--- config.mk ---
export PLATFORM = ihp-sg13g2
export DESIGN_NAME = pipeline_scheduler
export DESIGN_NICKNAME = d
export VERILOG_FILES = /design/src/rtl/pipeline_scheduler.sv
export SDC_FILE = /design/constraint.sdc
export NUM_CORES = 1
export LEC_CHECK = 0
export BUFFER_PORTS_ARGS = -buffer_cell sg13g2_buf_4
export CORE_AREA = 20 20 83 86
export CTS_CLUSTER_DIAMETER = 60
export CTS_CLUSTER_SIZE = 7
export DETAILED_ROUTE_END_ITERATION = 12
export DIE_AREA = 0 0 103 106
export GPL_TIMING_DRIVEN = 0
export PLACE_DENSITY = 0.54
export RECOVER_POWER = 100
export SLEW_MARGIN = 25
export SYNTH_ARGS = -nofsm -noshare
export SYNTH_HDL_FRONTEND = slang
export SYNTH_SLANG_ARGS = --single-unit
--- constraint.sdc ---
create_clock -name Clk -period 0.9 [get_ports Clk]
set_clock_uncertainty 0.2 [all_clocks]
set_input_delay 0.09 -clock Clk [delete_from_list [all_inputs] [get_ports Clk]]
set_output_delay 0.09 -clock Clk [all_outputs]
set_load 0.01 [all_outputs]
--- src/rtl/pipeline_scheduler.sv ---
// Stall/flush sequencer for the 5-stage pipeline: merges memory freeze, mul/div occupancy,
// branch redirect and load-use hazards. Optional counters under HAZ_PERF_CNT_EN.
module pipeline_scheduler #(
    parameter int MD_LATENCY = 4,
    parameter int CNT_W      = 16
) (
    input  logic             Clk,
    input  logic             Rst,
    input  logic [4:0]       IF_ID_Rs,
    input  logic [4:0]       IF_ID_Rt,
    input  logic [4:0]       ID_EX_Rt,
    input  logic             ID_EX_memRead,
    input  logic             branchTaken,
    input  logic             mdStart,
    input  logic             dmemReq,
    input  logic             dmemReady,
    output logic [4:0]       stall,
    output logic             flushIF,
    output logic             flushID,
    output logic             nop,
    output logic             mdBusy,
    output logic             mdDone,
`ifdef HAZ_PERF_CNT_EN
    output logic [CNT_W-1:0] stallCycles,
    output logic [CNT_W-1:0] flushCount,
`endif
    output logic [1:0]       dbg_state
);

    typedef enum logic [1:0] {
        RUN      = 2'd0,
        MD_WAIT  = 2'd1,
        MEM_WAIT = 2'd2
    } state_t;

    localparam logic [3:0] MD_LOAD = 4'(MD_LATENCY - 1);

    if (MD_LATENCY < 1 || MD_LATENCY > 15 || CNT_W < 1) begin : g_param_check
        $error("pipeline_scheduler: MD_LATENCY must be 1..15 and CNT_W >= 1");
    end

    state_t     state, state_nxt, eff_state;
    logic [3:0] md_cnt, md_cnt_nxt;
    logic       ret_md, ret_md_nxt;
    logic       md_done_nxt;
    logic       hold;
    logic       load_use;

    // dmemReq/dmemReady: a data-memory access is in flight while dmemReq is high and
    // completes on the first cycle dmemReady is high; every earlier cycle freezes the pipe.
    always_comb begin
        hold      = (state == MEM_WAIT) ? ~dmemReady : (dmemReq & ~dmemReady);
        eff_state = state;
        if (state == MEM_WAIT)
            eff_state = ret_md ? MD_WAIT : RUN;
        load_use = ID_EX_memRead && (ID_EX_Rt != 5'd0) &&
                   ((ID_EX_Rt == IF_ID_Rs) || (ID_EX_Rt == IF_ID_Rt));
    end

    always_comb begin
        state_nxt   = state;
        md_cnt_nxt  = md_cnt;
        ret_md_nxt  = ret_md;
        md_done_nxt = 1'b0;
        stall       = 5'b00000;
        flushIF     = 1'b0;
        flushID     = 1'b0;
        nop         = 1'b0;

        if (hold) begin
            stall     = 5'b11111;
            state_nxt = MEM_WAIT;
            if (state != MEM_WAIT)
                ret_md_nxt = (state == MD_WAIT);
        end else begin
            case (eff_state)
                MD_WAIT: begin
                    stall      = 5'b00111;
                    nop        = 1'b1;
                    md_cnt_nxt = md_cnt - 4'd1;
                    if (md_cnt == 4'd1) begin
                        state_nxt   = RUN;
                        md_done_nxt = 1'b1;
                    end else begin
                        state_nxt = MD_WAIT;
                    end
                end
                default: begin
                    state_nxt = RUN;
                    if (branchTaken) begin
                        flushIF = 1'b1;
                        flushID = 1'b1;
                    end else if (load_use) begin
                        stall   = 5'b00011;
                        flushID = 1'b1;
                        nop     = 1'b1;
                    end
                    // The branch is older than the flushed instructions, so its mul/div still runs.
                    if (mdStart) begin
                        md_cnt_nxt = MD_LOAD;
                        if (MD_LATENCY == 1)
                            md_done_nxt = 1'b1;
                        else
                            state_nxt = MD_WAIT;
                    end
                end
            endcase
        end
    end

    always_ff @(posedge Clk or negedge Rst) begin
        if (!Rst) begin
            state  <= RUN;
            md_cnt <= 4'd0;
            ret_md <= 1'b0;
            mdDone <= 1'b0;
        end else begin
            state  <= state_nxt;
            md_cnt <= md_cnt_nxt;
            ret_md <= ret_md_nxt;
            mdDone <= md_done_nxt;
        end
    end

    // A freeze taken out of MD_WAIT keeps the unit busy until it resumes.
    assign mdBusy    = (state == MD_WAIT) || ((state == MEM_WAIT) && ret_md);
    assign dbg_state = state;

`ifdef HAZ_PERF_CNT_EN
    always_ff @(posedge Clk or negedge Rst) begin
        if (!Rst) begin
            stallCycles <= '0;
            flushCount  <= '0;
        end else begin
            if ((stall != 5'b00000) && (stallCycles != '1))
                stallCycles <= stallCycles + 1'b1;
            if (flushIF && (flushCount != '1))
                flushCount <= flushCount + 1'b1;
        end
    end
`endif

endmodule

==> run summary, run 1 <==
Status: finished with violations
Violated checks: negative hold slack, negative setup slack
Mux contribution to synthesized area: 1.66%
Largest net degree at the start of global routing: 9
Starting density of the core: 29.0%
Net switching power: 0.000431 W
RSZ-0062 raised after global routing: true
Htree depth: 1
Crit path launch type: flip-flop
Root buffer cell: buf_2
1st-iter DRT viols: 19
Core Util, Final: 52.5%
Req. time, crit path: 0.61 ns
CP max stage delay: 0.20 ns
Simple-gate area share of the yosys netlist: 22.6%
Metal3 wire length: 1350 um
Slowest cell on the critical path: dfrbpq_2
Die ar.: 10,900 um2
CTS tree: built
Vias in the first global route: 722
Die X: 103 um
CP Capture Type: primary output
R2R Path End: md_cnt[0]
Vias: 641
Post-synthesis compound-gate area fraction: 15.7%
Worst-path cell chain: nand2b_1 > a21o_2 > inv_8 > buf_16 > buf_1 > buf_8 > buf_16 > buf_8 > buf_8
Clk Latency, worst-skew pair: 0.15 ns
Final ANT Viol Nets: 0
WL per Instance: 22.6 um
WL Metal2: 1570 um
HP Class: in -> reg
Clk buf depth: 2
IO Pins: 34
Port Buffers: 33
Sequential share of power: 45.6%
Synth warnings: 1
GP Congestion: 0.578
Core Area: 3770 um2
PD cells: 801 nW/um2
CP Max Fanout: 6
Min cycle time layout: 1.35 ns
WHS: -0.00374 ns
Xor/xnor share of the synthesized area: 13.3%
Final worst setup slack: -0.453 ns
Top cell type's share of synthesized area: 35.8%
Count leader, synth: o21ai_1
# Taps: 0
Max Clk Rate: 739 MHz
Die height: 106 um
Synth cell count leaders: o21ai_1 (12), xor2_1 (10), dfrbpq_1 (8)
DRT Wirelength: 2940 um
Library cells used by synthesis: 27
Post-synth top flop: dfrbpq_1
Post-synth top area cell: dfrbpq_1
Largest cells by area after synthesis: dfrbpq_1 (36%), xor2_1 (13%), o21ai_1 (10%)
CP endpoint: stall[4]
P&R area growth vs syn: 81.3%
Pre-antenna DRT Iters: 5
Pre-CTS setup slack: -0.419 ns
Clock transition at path regs: 0.05 ns
Syn avg cell area: 14.4 um2
Seq/Total Area, Yosys: 35.8%
Share of cells above drive strength 1: 44.6%
Worst reg-to-reg setup slack: -0.40 ns
Synth Cell Area: 1090 um2
Worst reg2reg startpoint: dbg_state[0]
Tot GR Track Use: 3.99%
Num rows: 16
Setup violators final: 17
Final #Nets: 153
DRC Markers: 0
Slew @ Worst Pin: 0.233 ns
GRT overflow: 0
Crit path buf inv count: 7
Max-slew violation count: 0
Logic pwr share: 44.7%
WP depth: 9
Syn nets: 98
CTS Buf Count: 3
Net Sw Frac: 27.1%
Max VDD drop: 0.00308 V
Main combinational cell family by area after synthesis: simple AND/OR/NAND/NOR gates
Ant diodes: 0
WP data arrival: 1.06 ns
First-pass GRT wire length: 4730 um
DP HPWL: 2290 um
Avg Vias per Cell: 4.93
Crit share post-route: 150%
Max-fanout violation count: 0
P_int: 0.00116 W
Pwr Total: 0.00159 W
Clock network power share: 9.7%
CP delay by family, top: buffers and inverters
Most used cell, CP: buf_8
WL Metal4: 26 um
Number of max-cap violations: 0
Critical path type: reg -> out
Leakage power: 132 nW
Antenna violations before repair: 0
#FFs+latches synth: 8
Critical Path Start: dbg_state[0]
Cells after Synth: 76
Clk sinks: 8
Relative slew slack: 90.7%
Hold wc startpoint: dmemReady
R2R depth: 9
Hold Vio Cnt, Final: 1
## worst min-delay path: cells and delay by family
family                 cells  cell delay, ns
buffers and inverters      1            0.07
muxes                      1            0.09
and+or+nand+nor            1            0.04
## state kept, by name, summed over array words and instances, names as in the netlist
register / count
md_cnt: 4
dbg_state: 2
mdDone: 1
ret_md: 1
## area by class of cell
| type | instances | area (um2) |
|---|---|---|
| multi-input combinational | 54 | 593 |
| inverter | 9 | 78.0 |
| clock buffer | 4 | 34.5 |
| timing repair buffer | 52 | 826 |
| sequential | 8 | 396 |
| fill | 225 | 1790 |
| buffer | 3 | 56.2 |
## power groups by stage
stage | Sequential (W) | Clock, W | Combinational, W
final | 0.000725 | 0.000154 | 0.000711
after global routing | 0.000739 | 0.000169 | 0.000780
after floorplan | 0.000716 | 0 | 0.000311
after global placement | 0.000732 | 0 | 0.000524
after CTS | 0.000722 | 0.000155 | 0.000583
after detailed placement | 0.000734 | 0 | 0.000532
## logic make-up after synthesis
| family | Yosys count |
|---|---|
| compound gates | 18 |
| xor+xnor | 10 |
| buf+inv | 14 |
| flops | 8 |
| mux | 1 |
| simple gates | 25 |
## what timing repair did
action / 4_1_cts / 5_1_grt
endpoints found under the setup margin: 17 / 17
hold endpoints to repair: 9 / 0
hold buffers: 1 / 0
setup buffers: 11 / 10
gates resized for setup: 6 / 25
pin swaps: 5 / 5
## metrics by stage
step | instance area, um2 | instances | hold WS (ns) | TNS (ns)
global placement | 1610 | 109 | 0.106 | -1.90
floorplan | 1130 | 76 | -0.0130 | -0.620
detailed placement | 1610 | 110 | 0.113 | -3.60
CTS | 1790 | 126 | -0.00100 | -5.74
finish | 1980 | 130 | -0.00374 | -5.75
global route | 1980 | 130 | 0.0156 | -6.88
## placed cells by master, fill, tap and decap left out, drive strengths merged
master	n
or2	2
or4	1
xor2	10
dfrbpq	8
nor2	4
dlygate4sd3	1
dlygate4sd1	1
o21ai	12
nand2b	2
nand3	1
mux2	1
a21oi	3
nand2	3
nor3	3
and3	2
nor2b	2
or3	1
buf	57
nor4	1
and2	1
nand3b	2
a21o	1
a22oi	2
inv	9
## how the worst min path moves through the flow
stage,end,cells past startpoint
floorplan,mdDone,0
global placement,md_cnt[1],1
detailed placement,ret_md,1
CTS,ret_md,3
global route,ret_md,3
finish,ret_md,3
## layer usage
layer | vias to the layer above | part of all wire (%) | global-route usage, %
Metal5 | - | 0 | 0
Metal3 | 6 | 46 | 6.42
Metal2 | 268 | 53 | 10.1
Metal4 | 0 | 0.88 | 0
Metal1 | 367 | - | -
No activity file was read; power rests on OpenSTA's default activity.
==> run 2: changes to the inputs <==
Settings changed: CTS_BUF_LIST set to sg13g2_buf_4 sg13g2_buf_8.
==> run 2 against run 1 <==
Effect of this change:
- the flow still finishes with violations (negative hold slack, negative setup slack)
- global-route usage barely moved
- worst setup slack barely moved
- register-to-register slack barely moved
- cell area rose by 0.55%
- flip-flop and latch count did not move
- routed wire length fell by 0.41%
- critical path type unchanged
- critical endpoint unchanged
- highest routed layer unchanged
==> run summary, run 2 (same netlist as run 1, synthesis figures left out) <==
Relative slew slack: 90.7%
CP Capture Type: primary output
CTS tree: built
R2R Path End: md_cnt[1]
WP data arrival: 1.06 ns
IO Pins: 34
Violated checks: negative hold slack, negative setup slack
P&R area growth vs syn: 82.3%
Setup violators final: 17
Port Buffers: 33
Die X: 103 um
Pre-antenna DRT Iters: 4
Final instance area: 1990 um2
Die height: 106 um
Req. time, crit path: 0.61 ns
Commonest non-fill, non-tap cell in the layout: buf_4
Root buffer cell: buf_4
Max-slew violation count: 0
Share of cells above drive strength 1: 43.5%
Worst hold stages: 3
Ant diodes: 0
Post-place instance area: 1610 um2
Avg Vias per Cell: 4.85
R2R depth: 9
Clk sinks: 8
Largest net degree at the start of global routing: 9
Setup TNS Final: -5.81 ns
Crit share post-route: 150%
Final ANT Viol Nets: 0
Final worst setup slack: -0.453 ns
Leakage power: 131 nW
Hold wc startpoint: dmemReady
Pre-CTS setup slack: -0.419 ns
HP Class: in -> reg
WL per Instance: 22.4 um
Vias in the first global route: 718
CP Max Fanout: 6
1st-iter DRT viols: 22
WHS: -0.0115 ns
Num rows: 16
Filler Cells Inserted: 226
Worst reg-to-reg setup slack: -0.39 ns
Max-fanout violation count: 0
Hold worst-path end: ret_md
Clk buf depth: 2
Critical path type: reg -> out
Worst reg2reg startpoint: dbg_state[0]
Die ar.: 10,900 um2
Slew @ Worst Pin: 0.234 ns
DRT Wirelength: 2930 um
Pwr Total: 0.00163 W
Crit path launch type: flip-flop
Status: finished with violations
Tot GR Track Use: 3.95%
Min cycle time layout: 1.35 ns
PD cells: 817 nW/um2
GRT overflow: 0
Antenna violations before repair: 0
Htree depth: 1
Commonest non-fill, non-tap cells in the layout: buf_4 (30), o21ai_1 (12), buf_8 (11), buf_1 (11), xor2_1 (10)
Clock transition at path regs: 0.03 ns
RSZ-0062 raised after global routing: true
Max VDD drop: 0.00314 V
First-pass GRT wire length: 4710 um
DRC Markers: 0
Final #Nets: 154
Vias: 635
Clk Latency, worst-skew pair: 0.16 ns
DP HPWL: 2290 um
Number of max-cap violations: 0
GP Congestion: 0.578
# Taps: 0
Hold Vio Cnt, Final: 1
Most flop-heavy register: md_cnt
CTS Buf Count: 3
Max reg flops: 4
Starting density of the core: 29.0%
Max Clk Rate: 739 MHz
Core Area: 3770 um2
-- run 2: changes by cell type in the layout (fill, tap and decap cells not counted), sizes merged --
cell,before,now
inv,9,10
-- run 2: cell type report --
cell class,instances,area (um2),area share [%]
clock inverters,1,5.44,0.273
repair buffers,53,824,41.3
multi-input cells,54,593,29.8
flip-flops and latches,8,396,19.8
plain buffers,3,56.2,2.82
clock buffers,3,43.5,2.18
inverters,9,76.2,3.82
-- run 2: repair_timing --
action | 4_1_cts | 5_1_grt
endpoints found under the setup margin | 17 | 17
hold buffers | 1 | 0
resized for setup | 6 | 23
cloned | 0 | 0
pin swaps | 5 | 6
setup buffers | 11 | 11
hold endpoints to repair | 9 | 0
-- run 2: how the worst max path moves through the flow --
| stage | slack [ns] | end | start |
|---|---|---|---|
| floorplan | -0.13 | stall[1] | dbg_state[0] |
| global placement | -0.25 | stall[1] | ID_EX_Rt[4] |
| detailed placement | -0.42 | stall[1] | dbg_state[0] |
| CTS | -0.46 | nop | dbg_state[0] |
| global route | -0.52 | nop | dbg_state[0] |
| finish | -0.45 | stall[4] | dbg_state[0] |
-- run 2: per-stage QoR --
stage                     instances  util [%]
after floorplan                  76         -
after global routing            131      52.8
after global placement          109      42.6
final                           131      52.8
after detailed placement        110      42.8
after CTS                       126      47.8
-- run 2: worst max-delay path, cell delays in order (launching register included) --
cell      delay, ns
dfrbpq_2       0.19
nand2b_1       0.09
a21o_2         0.18
inv_8          0.04
buf_16         0.06
buf_1          0.08
buf_8          0.08
buf_16         0.07
buf_8          0.06
buf_8          0.06
-- run 2: report_power, final --
group | internal (W) | total, W | switching, W
sequential | 0.000645 | 0.000727 | 0.0000814
combinational | 0.000427 | 0.000700 | 0.000273
clock | 0.000125 | 0.000203 | 0.0000776
-- run 2: per-layer routing --
layer | global-route usage, % | vias up | part of all wire [%] | wire [um]
Metal1 | - | 367 | - | -
Metal2 | 10.0 | 260 | 53 | 1550
Metal3 | 6.32 | 8 | 45 | 1320
Metal4 | 0 | 0 | 2.0 | 60
Metal5 | 0 | - | 0 | 0
==> run 3: changes to the inputs <==
Settings changed: REMOVE_ABC_BUFFERS set to 1.
==> run 3 against run 2 <==
Effect of this change:
- the run still ends with negative hold slack, negative setup slack unresolved
- flip-flop and latch count is the same
- worst hold slack got worse by 0.014 ns
- sequential share of layout area increased by 0.83 points
- core utilization decreased by 2.1 points
- die area unchanged
- via count is 0.31% lower
- largest cell class unchanged
- critical path type is now reg -> reg
- cell area is 4.0% lower
- routed wire length rose by 1.7%
==> run summary, run 3 (same netlist as run 1, synthesis figures left out) <==
Final worst setup slack: -0.411 ns
Final Non-Filler Cells: 127
Critical path type: reg -> reg
GRT overflow: 0
Number of max-cap violations: 0
Largest net degree at the start of global routing: 9
Htree depth: 1
HP Class: in -> reg
WL per Instance: 23.5 um
Leakage power: 134 nW
Worst reg2reg startpoint: dbg_state[0]
Avg Vias per Cell: 4.98
Number of instances in the placed design: 105
Antenna violations before repair: 0
Die ar.: 10,900 um2
Clk sinks: 8
Most flop-heavy register: md_cnt
Port Buffers: 33
Ant diodes: 0
RSZ-0062 raised after global routing: true
Hold wc startpoint: dmemReady
Slew @ Worst Pin: 0.233 ns
Worst hold stages: 3
Pwr Total: 0.00159 W
Clk buf depth: 2
R2R Path End: md_cnt[1]
Register area: 396 um2
P&R area growth vs syn: 75.0%
Status: finished with violations
DP HPWL: 2290 um
WL Metal4: 46 um
Metal3 wire length: 1550 um
Max Clk Rate: 763 MHz
Hold Vio Cnt, Final: 1
R2R depth: 9
Root buffer cell: buf_4
Vias in the first global route: 701
First-pass GRT wire length: 4580 um
DRT Wirelength: 2980 um
Tot GR Track Use: 3.97%
Clk Latency, worst-skew pair: 0.16 ns
Max VDD drop: 0.00266 V
CTS Buf Count: 3
WL Metal2: 1380 um
Die X: 103 um
Max-slew violation count: 0
Relative slew slack: 90.7%
# Taps: 0
Req. time, crit path: 0.73 ns
Pre-CTS setup slack: -0.406 ns
Max-fanout violation count: 0
Filler Cells Inserted: 230
GP Congestion: 0.601
Crit share post-route: 146%
Final #Nets: 151
Cts hold-fix bufs: 1
CP Capture Type: flip-flop
Commonest non-fill, non-tap cell in the layout: buf_4
Setup violators final: 17
Share of cells above drive strength 1: 43.3%
Pre-antenna DRT Iters: 4
WP data arrival: 1.14 ns
Min cycle time layout: 1.31 ns
Final ANT Viol Nets: 0
Starting density of the core: 29.0%
Die height: 106 um
Hold worst-path end: ret_md
CTS tree: built
Num rows: 16
Setup TNS Final: -5.52 ns
Violated checks: negative hold slack, negative setup slack
Crit path launch type: flip-flop
1st-iter DRT viols: 29
Worst reg-to-reg setup slack: -0.41 ns
DRC Markers: 0
Vias: 633
Max reg flops: 4
Clock transition at path regs: 0.04 ns
Core Area: 3770 um2
IO Pins: 34
WHS: -0.0253 ns
Commonest non-fill, non-tap cells in the layout: buf_4 (32), o21ai_1 (12), xor2_1 (10)
Area occupied by multi-input gates: 588 um2
CP Max Fanout: 5
PD cells: 828 nW/um2
Top routing layer used: Metal4
[run 3: cell types whose count changed in the layout (fill, tap and decap cells not counted), moves of 2 or more]
| cell | delta |
|---|---|
| buf_2 | +3 |
| buf_4 | +2 |
| buf_1 | -3 |
| buf_8 | -6 |
[run 3: worst max path at each step]
stage / startpoint / to / slack (ns) / depth (start not counted)
2_1_floorplan: dbg_state[0] / nop / -0.15 / 5
3_3_place_gp: dbg_state[0] / stall[1] / -0.29 / 6
3_5_place_dp: dbg_state[0] / nop / -0.41 / 7
4_1_cts: dbg_state[0] / nop / -0.41 / 7
5_1_grt: dbg_state[0] / md_cnt[1] / -0.47 / 9
6_report: dbg_state[0] / md_cnt[1] / -0.41 / 9
[run 3: per-layer routing]
| layer | GRT usage [%] | vias up |
|---|---|---|
| Metal4 | 0.322 | 0 |
| Metal3 | 6.75 | 8 |
| Metal2 | 9.20 | 265 |
| Metal5 | 0 | - |
| Metal1 | - | 360 |
[run 3: layout make-up]
type	instances	area share (%)
multi-input combinational	54	30.7
inverter	9	3.60
sequential	8	20.7
timing repair buffer	53	42.7
clock buffer	3	2.27
[run 3: critical path: stages (launching register included)]
cell,delay (ns)
dfrbpq_2,0.19
nand2b_1,0.07
a21o_2,0.14
inv_8,0.04
buf_16,0.07
buf_1,0.10
buf_16,0.09
buf_16,0.07
or2_1,0.13
a22oi_1,0.09
[run 3: what timing repair did]
| action | CTS | global route |
|---|---|---|
| resized for setup | 19 | 15 |
| pin swaps | 7 | 7 |
| setup endpoints to repair | 17 | 17 |
| setup buffers | 14 | 8 |
| cloned | 0 | 0 |
| hold endpoints to repair | 9 | 1 |
[run 3: stage by stage]
step	area (um2)	utilization (%)
detailed placement	1530	40.4
global route	1910	50.7
CTS	1820	48.3
global placement	1520	40.2
floorplan	1040	-
finish	1910	50.7
[run 3: report_power, final]
| part | switching (W) | internal [W] |
|---|---|---|
| clock network | 0.0000777 | 0.000122 |
| logic | 0.000262 | 0.000399 |
| registers | 0.0000790 | 0.000645 |
| total | 0.000419 | 0.00117 |
